Note: the PDK is modified. The flow below ran on IHP SG13G2 with a modified .lib file, in which the cells' delays, pin capacitances and power were randomly rescaled. The results are therefore not those of the original IHP SG13G2. The other PDK files (.lef, .gds, wire RC) are unchanged.

==> src/rtl/host_ahb_slave_tx.sv <==
// AHB-Lite slave that frames SoC-supplied length and data words into the host byte stream
// (SOF1, SOF2, LEN lo, LEN hi, payload) and pushes them one byte per clock into the tx FIFO.
module host_ahb_slave_tx #(
  parameter logic [7:0] SOF1_BYTE = 8'h55,
  parameter logic [7:0] SOF2_BYTE = 8'hAA
) (
  input  logic        clk,
  input  logic        reset,
  input  logic        s_ahb_hsel,
  input  logic [1:0]  s_ahb_htrans,
  input  logic        s_ahb_hwrite,
  input  logic [2:0]  s_ahb_hsize,
  input  logic [31:0] s_ahb_haddr,
  input  logic [31:0] s_ahb_hwdata,
  input  logic        s_ahb_hready,
  output logic [31:0] s_ahb_hrdata,
  output logic        s_ahb_hreadyout,
  output logic        s_ahb_hresp,
  output logic        tx_fifo_wr_en,
  output logic [7:0]  tx_fifo_dout,
  input  logic        tx_fifo_full,
  output logic        tx_done
);

  typedef enum logic [2:0] {
    ST_IDLE, ST_SOF1, ST_SOF2, ST_LEN1, ST_LEN2, ST_DATA
  } state_t;

  localparam logic [1:0] OFF_LEN    = 2'd0;
  localparam logic [1:0] OFF_DATA   = 2'd1;
  localparam logic [1:0] OFF_STATUS = 2'd2;

  state_t      state, state_next;
  logic [15:0] len;
  logic [16:0] acc_bytes;
  logic [16:0] sent_bytes;
  logic [31:0] hold;
  logic        hold_valid;
  logic        err;

  logic        dp_valid;
  logic        dp_write;
  logic [1:0]  dp_off;

  logic        data_push;
  logic        last_byte;
  logic        hold_free;
  logic        dp_end;
  logic        len_wr;
  logic        data_wr;
  logic        status_rd;
  logic        busy;
  logic [31:0] status_word;
  logic        unused_bits;

  assign unused_bits = ^{s_ahb_hsize, s_ahb_haddr[31:4], s_ahb_haddr[1:0], s_ahb_htrans[0]};

  // NOTE: the push strobe is combinational so a full flag raised this cycle blocks this cycle's byte;
  // it is also held off while reset is asserted so an aborted frame emits nothing more.
  assign tx_fifo_wr_en = ~reset & (state != ST_IDLE) & ~tx_fifo_full
                       & ((state != ST_DATA) | hold_valid);
  assign data_push     = tx_fifo_wr_en & (state == ST_DATA);
  assign last_byte     = (sent_bytes + 17'd1) == {1'b0, len};
  assign hold_free     = data_push & ((sent_bytes[1:0] == 2'd3) | last_byte);
  assign tx_done       = tx_fifo_wr_en & (((state == ST_LEN2) & (len == 16'd0))
                                        | ((state == ST_DATA) & last_byte));

  // A DATA write waits only while the hold word is still occupied after this cycle.
  assign s_ahb_hreadyout = ~(dp_valid & dp_write & (dp_off == OFF_DATA) & hold_valid & ~hold_free);
  assign s_ahb_hresp     = 1'b0;

  assign dp_end    = dp_valid & s_ahb_hreadyout;
  assign len_wr    = dp_end & dp_write & (dp_off == OFF_LEN);
  assign data_wr   = dp_end & dp_write & (dp_off == OFF_DATA);
  assign status_rd = dp_end & ~dp_write & (dp_off == OFF_STATUS);

  assign busy         = (state != ST_IDLE);
  assign status_word  = {len - sent_bytes[15:0], 13'd0, err, hold_valid, busy};
  assign s_ahb_hrdata = (dp_valid & ~dp_write & (dp_off == OFF_STATUS)) ? status_word : 32'd0;

  always_comb begin
    tx_fifo_dout = 8'd0;
    unique case (state)
      ST_SOF1: tx_fifo_dout = SOF1_BYTE;
      ST_SOF2: tx_fifo_dout = SOF2_BYTE;
      ST_LEN1: tx_fifo_dout = len[7:0];
      ST_LEN2: tx_fifo_dout = len[15:8];
      ST_DATA: tx_fifo_dout = hold[{sent_bytes[1:0], 3'b000} +: 8];
      default: tx_fifo_dout = 8'd0;
    endcase
  end

  // NOTE: every always_comb output gets a default before the case so no latch is inferred.
  always_comb begin
    state_next = state;
    unique case (state)
      ST_IDLE: if (len_wr)        state_next = ST_SOF1;
      ST_SOF1: if (tx_fifo_wr_en) state_next = ST_SOF2;
      ST_SOF2: if (tx_fifo_wr_en) state_next = ST_LEN1;
      ST_LEN1: if (tx_fifo_wr_en) state_next = ST_LEN2;
      ST_LEN2: if (tx_fifo_wr_en) state_next = (len == 16'd0) ? ST_IDLE : ST_DATA;
      ST_DATA: if (tx_fifo_wr_en && last_byte) state_next = ST_IDLE;
      default: state_next = ST_IDLE;
    endcase
  end

  // NOTE: sequential state uses non-blocking assignments only; reset is synchronous.
  always_ff @(posedge clk) begin
    if (reset) state <= ST_IDLE;
    else       state <= state_next;
  end

  always_ff @(posedge clk) begin
    if (reset) begin
      len        <= '0;
      acc_bytes  <= '0;
      sent_bytes <= '0;
      hold       <= '0;
      hold_valid <= 1'b0;
      err        <= 1'b0;
      dp_valid   <= 1'b0;
      dp_write   <= 1'b0;
      dp_off     <= '0;
    end else begin
      if (s_ahb_hready) begin
        dp_valid <= s_ahb_hsel & s_ahb_htrans[1];
        dp_write <= s_ahb_hwrite;
        dp_off   <= s_ahb_haddr[3:2];
      end

      if (data_push) begin
        sent_bytes <= sent_bytes + 17'd1;
        if (hold_free) hold_valid <= 1'b0;
      end

      if (len_wr) begin
        if (state == ST_IDLE) begin
          len        <= s_ahb_hwdata[15:0];
          acc_bytes  <= '0;
          sent_bytes <= '0;
        end else begin
          err <= 1'b1;
        end
      end

      // A write landing as the hold word frees must win over the clear above.
      if (data_wr) begin
        if ((state == ST_IDLE) || (acc_bytes >= {1'b0, len})) begin
          err <= 1'b1;
        end else begin
          hold       <= s_ahb_hwdata;
          hold_valid <= 1'b1;
          acc_bytes  <= acc_bytes + 17'd4;
        end
      end

      if (status_rd) err <= 1'b0;
    end
  end

endmodule

==> config.mk <==
export PLATFORM = ihp-sg13g2
export DESIGN_NAME = host_ahb_slave_tx
export DESIGN_NICKNAME = d
export VERILOG_FILES = /design/src/rtl/host_ahb_slave_tx.sv
export SDC_FILE = /design/constraint.sdc
export NUM_CORES = 1
export LEC_CHECK = 0
export ABC_AREA = 1
export BUFFER_PORTS_ARGS = -buffer_cell sg13g2_buf_2
export CAP_MARGIN = 0
export CORE_MARGIN = 24
export CORE_UTILIZATION = 25
export CTS_CLUSTER_SIZE = 7
export DETAILED_ROUTE_END_ITERATION = 8
export LIB_FILES = /design/modified/sg13g2_stdcell_typ_1p20V_25C.lib
export PLACE_DENSITY = 0.43
export RECOVER_POWER = 50
export SLEW_MARGIN = 20
export SYNTH_ARGS = -nofsm -noshare
export SYNTH_HDL_FRONTEND = slang
export SYNTH_SLANG_ARGS = --single-unit
==> constraint.sdc <==
create_clock -name clk -period 2.4 [get_ports clk]
set_clock_uncertainty 0.2 [all_clocks]
set_input_delay 0.24 -clock clk [delete_from_list [all_inputs] [get_ports clk]]
set_output_delay 0.24 -clock clk [all_outputs]
set_load 0.05 [all_outputs]
==> ihp-sg13g2_excerpts/config.mk <==
# Some lines of ihp-sg13g2/config.mk
# A value set with ?= is a default, which the design's own settings replace.
export DONT_USE_CELLS += \
sg13g2_lgcp_1 \
sg13g2_sighold \
sg13g2_slgcp_1 \
sg13g2_dfrbp_2
export IO_PLACER_V ?= Metal2
export IO_PLACER_H ?= Metal3
export MIN_ROUTING_LAYER    ?= Metal2
export MAX_ROUTING_LAYER    ?= Metal5
==> ihp-sg13g2_excerpts/tech.lef <==
# Some lines of ihp-sg13g2/lef/sg13g2_tech.lef
LAYER Metal1
  TYPE ROUTING ;
  DIRECTION HORIZONTAL ;
  PITCH 0.42 ;
  WIDTH 0.16 ;
END Metal1
LAYER Metal2
  TYPE ROUTING ;
  DIRECTION VERTICAL ;
  PITCH 0.48 ;
  WIDTH 0.20 ;
END Metal2
LAYER Metal3
  TYPE ROUTING ;
  DIRECTION HORIZONTAL ;
  PITCH 0.42 ;
  WIDTH 0.20 ;
END Metal3
LAYER Metal4
  TYPE ROUTING ;
  DIRECTION VERTICAL ;
  PITCH 0.48 ;
  WIDTH 0.20 ;
END Metal4
LAYER Metal5
  TYPE ROUTING ;
  DIRECTION HORIZONTAL ;
  PITCH 0.42 ;
  WIDTH 0.20 ;
END Metal5
# Some lines of ihp-sg13g2/lef/sg13g2_stdcell.lef
SITE CoreSite
  CLASS CORE ;
  SIZE 0.48 BY 3.78 ;
END CoreSite
==> ihp-sg13g2_excerpts/setRC.tcl <==
# Some lines of ihp-sg13g2/setRC.tcl
# kohm/um and pF/um, for estimates until the routed wires are extracted.
set_layer_rc -layer Metal2 -resistance 2.53519E-03 -capacitance 1.69121E-04
set_layer_rc -layer Metal3 -resistance 1.54329E-03 -capacitance 1.82832E-04
set_layer_rc -layer Metal4 -resistance 6.31424E-04 -capacitance 1.66454E-04
set_layer_rc -layer Metal5 -resistance 6.84051E-04 -capacitance 8.57431E-05
set_wire_rc -signal -resistance 2.07259E-03 -capacitance 1.73072E-04
set_wire_rc -clock -resistance 2.48603E-03 -capacitance 1.44812E-04
==> ihp-sg13g2_excerpts/modified/cells.lib <==
/* modified .lib: these are not the original PDK's values */
/* An excerpt, not the whole library; the values are the modified ones that the flow read. Cells:
   for some kinds of gate, the type with the most instances after synthesis. Some cells of the worst
   setup path after layout are included. Delay tables are given for some arcs of that path, cut to
   the rows and columns near its slews and loads. The other tables are samples, cut to their first
   index points. Everything else is left out. */
/* /design/modified/sg13g2_stdcell_typ_1p20V_25C.lib (modified) */
library (sg13g2_stdcell_typ_1p20V_25C) {
  delay_model : table_lookup;
  capacitive_load_unit (1,pf);
  leakage_power_unit : "1pW";
  time_unit : "1ns";
  voltage_unit : "1V";
  input_threshold_pct_fall : 50;
  input_threshold_pct_rise : 50;
  nom_voltage : 1.2;
  output_threshold_pct_fall : 50;
  output_threshold_pct_rise : 50;
  slew_lower_threshold_pct_fall : 20;
  slew_lower_threshold_pct_rise : 20;
  slew_upper_threshold_pct_fall : 80;
  slew_upper_threshold_pct_rise : 80;
  power_lut_template (POWER_7x7ds1) {
    variable_1 : input_transition_time;
    variable_2 : total_output_net_capacitance;
  }
  lu_table_template (TIMING_DELAY_7x7ds1) {
    variable_1 : input_net_transition;
    variable_2 : total_output_net_capacitance;
  }
  power_lut_template (passive_POWER_7x1ds1) {
    variable_1 : input_transition_time;
  }
  cell (sg13g2_a21oi_1) {
    area : 9.072;
    cell_leakage_power : 124.78;
    pin (Y) {
      direction : "output";
      function : "!((A1*A2)+B1)";
      timing () {
        related_pin : "A1";
        timing_sense : negative_unate;
        timing_type : combinational;
        cell_rise (TIMING_DELAY_7x7ds1) {
          index_1 ("0.0186, 0.0966");
          index_2 ("0.001, 0.0234, 0.039");
          values ( \
            "0.032368, 0.123305, 0.185428", \
            "0.050127, 0.145702, 0.208117" \
          );
        }
      }
    }
    pin (A1) {
      direction : "input";
      capacitance : 0.00274267;
    }
    pin (A2) {
      direction : "input";
      capacitance : 0.00277504;
    }
    pin (B1) {
      direction : "input";
      capacitance : 0.00261924;
    }
  }
  cell (sg13g2_and3_1) {
    area : 12.7008;
    cell_leakage_power : 148.129;
    pin (X) {
      direction : "output";
      function : "(A*B*C)";
      timing () {
        related_pin : "A";
        timing_sense : positive_unate;
        timing_type : combinational;
        cell_rise (TIMING_DELAY_7x7ds1) {
          index_1 ("0.0186, 0.0966, 0.174");
          index_2 ("0.001, 0.0234, 0.039");
          values ( \
            "0.0818094, 0.150612, 0.190619", \
            "0.110747, 0.180014, 0.220283", \
            "0.131813, 0.202477, 0.242765" \
          );
        }
      }
    }
    pin (A) {
      direction : "input";
      capacitance : 0.00281465;
    }
    pin (B) {
      direction : "input";
      capacitance : 0.002791;
    }
    pin (C) {
      direction : "input";
      capacitance : 0.00279995;
    }
  }
  cell (sg13g2_buf_1) {
    area : 7.2576;
    cell_leakage_power : 142.309;
    pin (X) {
      direction : "output";
      function : "A";
    }
    pin (A) {
      direction : "input";
      capacitance : 0.00230866;
    }
  }
  cell (sg13g2_dfrbpq_1) {
    area : 48.9888;
    cell_leakage_power : 663.671;
    pin (Q) {
      direction : "output";
      function : "IQ";
      timing () {
        related_pin : "CLK";
        timing_sense : non_unate;
        timing_type : rising_edge;
        cell_rise (TIMING_DELAY_7x7ds1) {
          index_1 ("0.0186, 0.0966");
          index_2 ("0.0234, 0.039");
          values ( \
            "0.144011, 0.172167", \
            "0.168806, 0.197037" \
          );
        }
      }
    }
    pin (CLK) {
      direction : "input";
      capacitance : 0.00232653;
      internal_power () {
        rise_power (passive_POWER_7x1ds1) {
          index_1 ("0.0186, 0.0966");
          values ( \
            "0.0102735, 0.00991427" \
          );
        }
      }
    }
    pin (D) {
      direction : "input";
      capacitance : 0.00119248;
    }
    pin (RESET_B) {
      direction : "input";
      capacitance : 0.00427279;
    }
    ff (IQ,IQN) {
      clear : "RESET_B'";
      clocked_on : "CLK";
      next_state : "D";
    }
  }
  cell (sg13g2_dlygate4sd3_1) {
    area : 16.3296;
    pin (X) {
      direction : "output";
      function : "A";
      timing () {
        related_pin : "A";
        timing_sense : positive_unate;
        timing_type : combinational;
        cell_rise (TIMING_DELAY_7x7ds1) {
          index_1 ("0.0186, 0.0966");
          index_2 ("0.001, 0.0234");
          values ( \
            "0.210481, 0.258003", \
            "0.235258, 0.282803" \
          );
        }
      }
    }
    pin (A) {
      direction : "input";
      capacitance : 0.00153179;
    }
  }
  cell (sg13g2_inv_1) {
    area : 5.4432;
    cell_leakage_power : 64.2633;
    pin (Y) {
      direction : "output";
      function : "!(A)";
      timing () {
        related_pin : "A";
        timing_sense : negative_unate;
        timing_type : combinational;
        cell_rise (TIMING_DELAY_7x7ds1) {
          index_1 ("0.0186, 0.0966, 0.174");
          index_2 ("0.001, 0.0234");
          values ( \
            "0.0135727, 0.056032", \
            "0.02629, 0.0840701", \
            "0.0326431, 0.10628" \
          );
        }
      }
    }
    pin (A) {
      direction : "input";
      capacitance : 0.0025807;
    }
  }
  cell (sg13g2_nand2_1) {
    area : 7.2576;
    cell_leakage_power : 82.8705;
    pin (Y) {
      direction : "output";
      function : "!(A*B)";
      timing () {
        related_pin : "A";
        timing_sense : negative_unate;
        timing_type : combinational;
        cell_fall (TIMING_DELAY_7x7ds1) {
          index_1 ("0.0966, 0.174");
          index_2 ("0.001, 0.0234");
          values ( \
            "0.0328173, 0.102671", \
            "0.0407791, 0.124743" \
          );
        }
      }
      internal_power () {
        related_pin : "B";
        rise_power (POWER_7x7ds1) {
          index_1 ("0.0186, 0.0966, 0.174");
          index_2 ("0.001, 0.0234, 0.039");
          values ( \
            "0.0020716, 0.00222829, 0.00220208", \
            "0.00190959, 0.00208372, 0.00208924", \
            "0.00203314, 0.00201823, 0.00205764" \
          );
        }
      }
    }
    pin (A) {
      direction : "input";
      capacitance : 0.00354969;
    }
    pin (B) {
      direction : "input";
      capacitance : 0.00366309;
    }
  }
  cell (sg13g2_nor2_1) {
    area : 7.2576;
    cell_leakage_power : 111.947;
    pin (Y) {
      direction : "output";
      function : "!(A+B)";
      internal_power () {
        related_pin : "B";
        rise_power (POWER_7x7ds1) {
          index_1 ("0.0186, 0.0966");
          index_2 ("0.001, 0.0234, 0.039");
          values ( \
            "0.00221144, 0.00262507, 0.00262755", \
            "0.00212886, 0.0023743, 0.00240947" \
          );
        }
      }
    }
    pin (A) {
      direction : "input";
      capacitance : 0.00389207;
    }
    pin (B) {
      direction : "input";
      capacitance : 0.0037364;
    }
  }
  cell (sg13g2_nor3_1) {
    area : 9.072;
    pin (Y) {
      direction : "output";
      function : "!(A+B+C)";
      timing () {
        related_pin : "B";
        timing_sense : negative_unate;
        timing_type : combinational;
        cell_rise (TIMING_DELAY_7x7ds1) {
          index_1 ("0.0186, 0.0966");
          index_2 ("0.001, 0.0234");
          values ( \
            "0.0406574, 0.153994", \
            "0.0549953, 0.17037" \
          );
        }
      }
    }
    pin (A) {
      direction : "input";
      capacitance : 0.00385405;
    }
    pin (B) {
      direction : "input";
      capacitance : 0.00386849;
    }
    pin (C) {
      direction : "input";
      capacitance : 0.00371041;
    }
  }
  cell (sg13g2_o21ai_1) {
    area : 9.072;
    cell_leakage_power : 126.64;
    pin (Y) {
      direction : "output";
      function : "!((A1+A2)*B1)";
      timing () {
        related_pin : "A1";
        timing_sense : negative_unate;
        timing_type : combinational;
        cell_rise (TIMING_DELAY_7x7ds1) {
          index_1 ("0.0186, 0.0966, 0.174");
          index_2 ("0.001, 0.0234, 0.039");
          values ( \
            "0.0741941, 0.248226, 0.367392", \
            "0.105837, 0.284196, 0.403676", \
            "0.126411, 0.314979, 0.434897" \
          );
        }
      }
    }
    pin (A1) {
      direction : "input";
      capacitance : 0.00370871;
    }
    pin (A2) {
      direction : "input";
      capacitance : 0.00367466;
    }
    pin (B1) {
      direction : "input";
      capacitance : 0.00353059;
    }
  }
  cell (sg13g2_tiehi) {
    area : 7.2576;
    cell_leakage_power : 55.7435;
    pin (L_HI) {
      direction : "output";
      function : "1";
    }
  }
  cell (sg13g2_xnor2_1) {
    area : 14.5152;
    cell_leakage_power : 151.918;
    pin (Y) {
      direction : "output";
      function : "!(A^B)";
      timing () {
        related_pin : "A";
        timing_sense : non_unate;
        timing_type : combinational;
        cell_rise (TIMING_DELAY_7x7ds1) {
          index_1 ("0.0186, 0.0966");
          index_2 ("0.001, 0.0234");
          values ( \
            "0.0522203, 0.178958", \
            "0.0786603, 0.20984" \
          );
        }
      }
    }
    pin (A) {
      direction : "input";
      capacitance : 0.00489096;
    }
    pin (B) {
      direction : "input";
      capacitance : 0.00442683;
    }
  }
}
Results with the modified .lib:
Word level (Yosys, flattened, before mapping):

Index checks and enable logic that the tools add are counted.

* $add $sub $neg: 3
* equality and inequality tests: 16
* shift operators: 1
* reduce and logical (&&, ||, !) cells: 10
* divide/modulo/power cells: 0
* bitwise gates (word level): 30
* multiply operators: 0
* order comparisons: 1
* mux-type cells: 25

Operator list (count)
* two-way mux 17 bit: 7
* case mux 8 bit (5 select lines): 1
* two-way mux 32 bit: 1
* variable part select 32 x 6 -> 8 bit: 1
* AND 1 bit: 21
* two-way mux 3 bit: 7
* case mux 3 bit (6 select lines): 1
* adder 17 x 1 -> 17 bit (second input constant): 1
* adder 17 x 3 -> 17 bit (second input constant): 1
* == test 17 x 16 -> 1 bit: 1
* greater-or-equal comparator 17 x 16 -> 1 bit: 1
* zero test 16 bit: 1
* subtractor 16 bit: 1
* inequality test 2 bit (second input constant): 5
* two-way mux 1 bit: 8
* == test 3 x 2 -> 1 bit (second input constant): 2
* == test 3 bit (second input constant): 2
* inverter 1 bit: 6
* AND reduction 6 bit: 1
* == test 2 bit (second input constant): 2
* AND reduction 2 bit: 2
* == test 3 x 1 -> 1 bit (second input constant): 1
* zero test 3 bit: 1
* inequality test 3 bit (second input constant): 1
* other kinds (8): 10

* latch bits: 0
* bits in read-only memories: 0
* memories: 0
* register bits: 91
* RAM bits: 0
* logic and storage cells: 96
* input bits: 75
* output and inout port bits: 44

Depth between registers and ports, before layout:

* word-level depth: 15
* mapped depth: 25
* mapped depth without buffers: 22

Least setup slack after synthesis:

No wires, ideal clock.

* path type: reg-to-output
* start point: reg len[2]
* end point: out s_ahb_hrdata[30]
* setup slack: 871 ps
* required time: 1960 ps
* path buffers: 0
* cell stages (with the launch flop): 22
* arrival: 1089 ps
* cell sequence: dfrbpq_1 inv_1 nand2_1 nor2b_1 nor2b_1 nor2b_1 nor2b_1 nor2b_1 nor2b_1 nor2b_1 nor2b_1 nand2_1 nand2_1 nand3_1 nand2_1 nand3_1 nand2_1 nand3_1 nand2_1 nand2_1 nand2_1 nor2b_1

* word-level cells in the longest chain between the ends: 2

Ends and longest elaborated chain
* start: declaration: line 34 `logic [15:0] len;`
* start signal: assignment: line 138 `len <= s_ahb_hwdata[15:0];`
* subtractor 16 bit: line 78 `assign status_word = {len - sent_bytes[15:0], 13'd0, err, hold_valid, busy};`
* two-way mux 32 bit: line 79 `assign s_ahb_hrdata = (dp_valid & ~dp_write & (dp_off == OFF_STATUS)) ? status_word : 32'd0;`
* end: declaration: line 16 `output logic [31:0] s_ahb_hrdata,`

Every way passes these cells.

Worst setup path after layout:

* start point: reg sent_bytes[1]
* end point: reg hold[6]

* word-level cells in the longest chain between the ends: 11
* elaborated cells on any way between the ends: 12
* those cells by class: add/sub (1); eq/ne (2); bitwise (8); reduce/logical (1)

Ends and longest elaborated chain
* start: declaration: line 36 `logic [16:0] sent_bytes;`
* start signal: assignment: line 132 `sent_bytes <= sent_bytes + 17'd1;`
* adder 17 x 1 -> 17 bit: line 63 `assign last_byte = (sent_bytes + 17'd1) == {1'b0, len};`
* == test 17 x 16 -> 1 bit: line 63
* bitwise OR 1 bit *: line 64 `assign hold_free = data_push & ((sent_bytes[1:0] == 2'd3) | last_byte);`
* AND 1 bit *: line 64
* inverter 1 bit *: line 69 `assign s_ahb_hreadyout = ~(dp_valid & dp_write & (dp_off == OFF_DATA) & hold_valid & ~hold_free);`
* AND 1 bit *: line 69
* inverter 1 bit *: line 69
* AND 1 bit *: line 72 `assign dp_end = dp_valid & s_ahb_hreadyout;`
* AND 1 bit * (2 in series): line 74 `assign data_wr = dp_end & dp_write & (dp_off == OFF_DATA);`
* AND reduction 2 bit (no line) *
* end signal: assignment: line 151 `hold <= s_ahb_hwdata;`
* end: declaration: line 37 `logic [31:0] hold;`

Mark *: on every way between the ends. The rest lies on a longest branch, timed or not.
A chain may end at the register's enable or synchronous reset.

The excerpt's cells in the synthesized netlist:

Cells by type
* nor2_1: count 214, area 1553.1 sq um
* nand2_1: count 120, area 870.9 sq um
* inv_1: count 105, area 571.5 sq um
* dfrbpq_1: count 91, area 4458.0 sq um
* nor3_1: count 88, area 798.3 sq um
* a21oi_1: count 45, area 408.2 sq um
* buf_1: count 36, area 261.3 sq um
* o21ai_1: count 22, area 199.6 sq um
* and3_1: count 5, area 63.5 sq um
* xnor2_1: count 4, area 58.1 sq um
* tiehi: count 1, area 7.3 sq um
* other types (18): count 168, area 1695.7 sq um
* all cells: count 899, area 10945.5 sq um

Worst setup path after layout, arc by arc:

Loads are pin plus wire capacitance. Wire resistance can move a delay away from a plain table lookup.

* path type: reg-to-reg
* launch clock arrival: 0.1738 ns

Arc by arc
* dfrbpq_1: timing arc CLK to Q, edge in and out rise to rise, input wire delay 0.0000 ns, input transition 0.0153 ns, load 0.0316 pF, arc delay 0.1576 ns, arrival at the output 0.3314 ns
* nand2_2: timing arc B to Y, edge in and out rise to fall, input wire delay 0.0004 ns, input transition 0.0869 ns, load 0.0196 pF, arc delay 0.0615 ns, arrival at the output 0.3933 ns
* nor2b_2: timing arc A to Y, edge in and out fall to rise, input wire delay 0.0003 ns, input transition 0.0453 ns, load 0.0196 pF, arc delay 0.0542 ns, arrival at the output 0.4478 ns
* nand2_2: timing arc A to Y, edge in and out rise to fall, input wire delay 0.0002 ns, input transition 0.0560 ns, load 0.0130 pF, arc delay 0.0414 ns, arrival at the output 0.4893 ns
* inv_1: timing arc A to Y, edge in and out fall to rise, input wire delay 0.0001 ns, input transition 0.0338 ns, load 0.0094 pF, arc delay 0.0330 ns, arrival at the output 0.5224 ns
* nand3_1: timing arc A to Y, edge in and out rise to fall, input wire delay 0.0001 ns, input transition 0.0310 ns, load 0.0251 pF, arc delay 0.1217 ns, arrival at the output 0.6441 ns
* nor2_2: timing arc B to Y, edge in and out fall to rise, input wire delay 0.0004 ns, input transition 0.1382 ns, load 0.0203 pF, arc delay 0.0773 ns, arrival at the output 0.7218 ns
* nand2_2: timing arc A to Y, edge in and out rise to fall, input wire delay 0.0003 ns, input transition 0.0669 ns, load 0.0242 pF, arc delay 0.0606 ns, arrival at the output 0.7827 ns
* nor2_2: timing arc B to Y, edge in and out fall to rise, input wire delay 0.0003 ns, input transition 0.0543 ns, load 0.0231 pF, arc delay 0.0648 ns, arrival at the output 0.8477 ns
* nand3_1: timing arc A to Y, edge in and out rise to fall, input wire delay 0.0003 ns, input transition 0.0641 ns, load 0.0267 pF, arc delay 0.1370 ns, arrival at the output 0.9850 ns
* nor3_2: timing arc C to Y, edge in and out fall to rise, input wire delay 0.0005 ns, input transition 0.1461 ns, load 0.0213 pF, arc delay 0.1012 ns, arrival at the output 1.0867 ns
* nand2_1: timing arc A to Y, edge in and out rise to fall, input wire delay 0.0002 ns, input transition 0.0996 ns, load 0.0057 pF, arc delay 0.0478 ns, arrival at the output 1.1346 ns
* nand2_1: timing arc B to Y, edge in and out fall to rise, input wire delay 0.0000 ns, input transition 0.0348 ns, load 0.0093 pF, arc delay 0.0352 ns, arrival at the output 1.1698 ns
* nand3_1: timing arc A to Y, edge in and out rise to fall, input wire delay 0.0001 ns, input transition 0.0320 ns, load 0.0139 pF, arc delay 0.0792 ns, arrival at the output 1.2491 ns
* nor3_2: timing arc B to Y, edge in and out fall to rise, input wire delay 0.0002 ns, input transition 0.0832 ns, load 0.0123 pF, arc delay 0.0776 ns, arrival at the output 1.3270 ns
* nor2b_1: timing arc A to Y, edge in and out rise to fall, input wire delay 0.0002 ns, input transition 0.0643 ns, load 0.0126 pF, arc delay 0.0391 ns, arrival at the output 1.3663 ns
* nor3_2: timing arc C to Y, edge in and out fall to rise, input wire delay 0.0001 ns, input transition 0.0304 ns, load 0.0492 pF, arc delay 0.1520 ns, arrival at the output 1.5184 ns
* buf_2: timing arc A to X, edge in and out rise to rise, input wire delay 0.0010 ns, input transition 0.1885 ns, load 0.0441 pF, arc delay 0.1152 ns, arrival at the output 1.6346 ns
* buf_2: timing arc A to X, edge in and out rise to rise, input wire delay 0.0006 ns, input transition 0.0616 ns, load 0.0474 pF, arc delay 0.0899 ns, arrival at the output 1.7252 ns
* nor2_1: timing arc B to Y, edge in and out rise to fall, input wire delay 0.0011 ns, input transition 0.0630 ns, load 0.0047 pF, arc delay 0.0257 ns, arrival at the output 1.7519 ns
* nor3_1: timing arc B to Y, edge in and out fall to rise, input wire delay 0.0000 ns, input transition 0.0169 ns, load 0.0034 pF, arc delay 0.0526 ns, arrival at the output 1.8046 ns
* dlygate4sd3_1: timing arc A to X, edge in and out rise to rise, input wire delay 0.0000 ns, input transition 0.0480 ns, load 0.0029 pF, arc delay 0.2239 ns, arrival at the output 2.0285 ns

* arrival: 2.0285 ns
* required time: 2.2949 ns
* setup slack: 0.2664 ns

Results with the modified .lib:
==> results.md <==
Status:
- The flow ran to the end, but the final reports show violations.
- The checks that failed: max-fanout violations.

Flow run:
- Max-cap violations in this run came to 0.

Floorplanning:
- The x dimension of the die is 257.3 um.
- The core region area is 42620 sq um.
- The starting density of the core is 0.2568.
- The die boundary height is 257.3 um.
- The flow inserted 0 tap cells.
- The I/O pin count is 119.
- The total number of placement rows is 54.
- The area enclosed by the die boundary is 66180 sq um.

Routing:
- The routed design uses 211 um of Metal4 wire.
- The first-pass iteration count of the detailed router is 4.
- The total number of vias is 6176.
- After detailed routing, the number of remaining DRC violations is 0.
- The total wire length after detailed routing is 29100 um.
- The average vias per placed instance is 5.288.
- In this run the remaining antenna-violating nets after routing total 0.
- The first routing iteration left 257 violations.
- The average wire per cell in the routed design is 24.92 um.
- Detailed routing placed a total of 14240 um of wire on Metal3.
- After detailed routing, the wire length on Metal2 is 14650 um.
- In this run the top signal layer used is Metal4.

Global routing:
- The global-route wire length before repair is 43960 um.
- The initial antenna violation count was 0.
- Across every metal layer, demand over resource in global routing totals 0.05949.
- Entering global routing, the biggest net connects 17 pins.
- The global-route congestion overflow total is 0.
- The via count of the first global-routing pass is 6457.

Synth:
- The dominant synthesized flop cell is dfrbpq_1.
- In the synthesized netlist, the number of instances is 899.
- A synthesized cell averages 12.18 sq um.
- The post-synthesis sequential area ratio is 0.4073.
- The count of yosys warnings during synthesis is 1.
- The number of register bits inferred by synthesis is 91.
- The netlist area before placement is 10950 sq um.
- The netlist uses 29 different library cells.

Timing:
- Derived from the worst setup path, the maximum achievable clock frequency is 468.7 MHz.
- Setup repair after global routing left no endpoint under its margin.
- In this run the tightest slew margin relative to its limit is 0.9146.
- The share of the clock period used by the worst path is 0.8890.
- The final number of max-transition violations is 0.
- Summed over all failing endpoints, the final setup total negative slack is 0 ns.
- The final hold violation count was 0.
- The minimum clock period is 2.134 ns.
- The count of final setup violators is 0.
- The transition at the pin with the smallest max-transition slack is 0.2140 ns.
- The worst path meets setup with 0.2663 ns of slack.
- The max-fanout violation count is 1.

Placement:
- Timing analysis after detailed placement gives a worst setup slack of 0.4515 ns.
- The wire-length estimate of the detail-placed layout is 23680 um.
- The final estimated routing congestion in global placement is 0.5039.
- Port buffering added 70 buffers.

Cells and area:
- Of the cells placed in the final design, the portion with a size suffix greater than 1 is 0.06592.
- The area growth from synthesis to layout is 29.90%.
- Counting the fill cells in the layout gives 2952.
- In the final layout, the multi-input gates occupy 5507 sq um.
- The final net count is 1240.
- Summing all flip-flop and latch instances after layout gives 4458 sq um.
- 0 antenna diodes ended up in the layout.

CTS:
- After clock tree synthesis, the clock-pin slew on the worst setup and hold paths is 0.02 ns.
- Clock tree synthesis inserted a total of 17 buffers.
- Post-CTS timing repair inserted 0 buffers for setup.
- TritonCTS built the clock tree.
- The later pin in the worst-skew pair is clocked with a latency of 0.18 ns.
- CTS saw 91 sinks.
- The root buffer cell chosen for the clock tree is buf_8.
- The clock passes through at most 2 buffers.
- The number of levels in the clock H-tree is 4.

Setup path:
- STA classifies the critical path startpoint as a flop.
- The critical path goes through nand2_2 -> nor2b_2 -> nand2_2 -> inv_1 -> nand3_1 -> nor2_2 -> nand2_2 -> nor2_2 -> nand3_1 -> nor3_2 -> nand2_1 -> nand2_1 -> nand3_1 -> nor3_2 -> nor2b_1 -> nor3_2 -> buf_2 -> buf_2 -> nor2_1 -> nor3_1 -> dlygate4sd3_1.
- For this design, the slowest cell found on the critical path is dlygate4sd3_1.
- The worst setup path is captured at a flop.
- The data required time at the worst endpoint is 2.29 ns.
- The maximum fanout along the worst path is 8.
- The worst setup path is of the flop to flop kind.
- For the worst setup path, the data arrival time is 2.03 ns.
- The largest single stage delay on the critical path is 0.22 ns.

Pwr:
- Dividing total power by cell area gives a power density of 261.4 nW/um^2.
- For this design the static power due to leakage is 1.797 uW.
- The worst-case IR drop observed on VDD is 0.006053 V.

Worst hold path:
- The kind of path behind the tightest hold check is flop to flop.
==> power by group <==
| part | total, uW | switching [uW] | internal (uW) |
|---|---|---|---|
| Clock | 1510 | 461 | 1040 |
| Sequential | 1950 | 13.7 | 1930 |
| Combinational | 263 | 162 | 101 |
| Total | 3720 | 637 | 3080 |
==> cell type report <==
cell class | count | share of cell area
Clock buffer | 17 | 0.05270
Clock inverter | 5 | 0.001914
Inverter | 105 | 0.04019
Multi-Input combinational cell | 653 | 0.3873
Sequential cell | 91 | 0.3135
Tie cell | 105 | 0.05359
Timing Repair Buffer | 192 | 0.1508
==> metrics by stage <==
| step | hold WS [ns] | total power, uW | util | cell area, sq um | std cells |
|---|---|---|---|---|---|
| CTS | 0.003003 | 3754 | 0.3346 | 14260 | 1168 |
| finish | 0.0004201 | 3716 | 0.3336 | 14220 | 1168 |
| floorplan | -0.04000 | 2102 | - | 11690 | 1002 |
| global placement | -0.03097 | 2179 | 0.2888 | 12310 | 1074 |
| global route | 0.01029 | 3841 | 0.3336 | 14220 | 1168 |
| detailed placement | -0.02965 | 2179 | 0.2888 | 12310 | 1074 |
==> routing by layer <==
metal | vias to the layer above | GRT usage
Metal1 | 3378 | -
Metal5 | - | 0
Metal3 | 48 | 0.1065
Metal2 | 2750 | 0.1337
Metal4 | 0 | 0
==> critical path: cells and delay by family, from the launching register on <==
kind,cells,cell delay (ns)
and+or+nand+nor,17,1.23
buffers and inverters,4,0.46
DFF,1,0.16
==> cells in the final DEF (no fill, tap or decap), drive strengths merged, types with 5 or more instances in the layout <==
cell type | netlist | routed
a21oi | 45 | 45
a22oi | 21 | 21
and3 | 5 | 5
buf | 48 | 137
dfrbpq | 91 | 91
dlygate4sd3 | 0 | 72
inv | 105 | 110
nand2 | 123 | 123
nand2b | 25 | 25
nand3 | 35 | 35
nand3b | 5 | 5
nand4 | 11 | 11
nor2 | 216 | 216
nor2b | 34 | 34
nor3 | 91 | 91
nor4 | 10 | 10
o21ai | 22 | 22
tiehi | 1 | 91
tielo | 1 | 14
==> synth_stat cells, drive strengths merged, types with 4 or more instances <==
cell type    n  area [sq um]
nand2b      25         226.8
nand2      123         903.6
nand4       11         119.8
nand3b       5         63.50
nor3        91         847.3
inv        105         571.5
nand3       35         317.5
xnor2        4         58.06
nor2       216          1575
a22oi       21         227.8
o21ai       22         199.6
dfrbpq      91          4458
and3         5         63.50
nor4        10         108.9
nor2b       34         312.1
a21o         4         50.80
a21oi       45         408.2
buf         48         395.5
==> sequential cells by signal, indices dropped and copies added (netlist names), 2 cells and up <==
register / flops
hold: 32
sent_bytes: 17
dp_off: 2
state: 3
len: 16
acc_bytes: 17
==> repair_timing <==
item,in CTS,in global routing
resized for setup,0,0
hold buffers,72,0
endpoints found under the hold margin,39,0
==> path summary, 6_finish.rpt <==
path,from,slack (ns),endpoint,cells past startpoint
setup / recovery,sent_bytes[1],0.27,hold[6],21
hold / removal,hold[4],0.0004,hold[4],2
setup reg to reg,sent_bytes[1],0.27,hold[6],21
hold reg to reg,hold[4],0.0004,hold[4],2
==> logic make-up (layout without fill, tap and decap cells) <==
group | after synthesis | after routing | share of synthesized area
compound gates | 92 | 92 | 0.08099
xor+xnor | 5 | 5 | 0.006631
buf+inv | 153 | 319 | 0.08835
flops | 91 | 91 | 0.4073
other cells | 2 | 105 | 0.001326
simple gates | 556 | 556 | 0.4154
No activity file was read; power rests on OpenSTA's default activity.
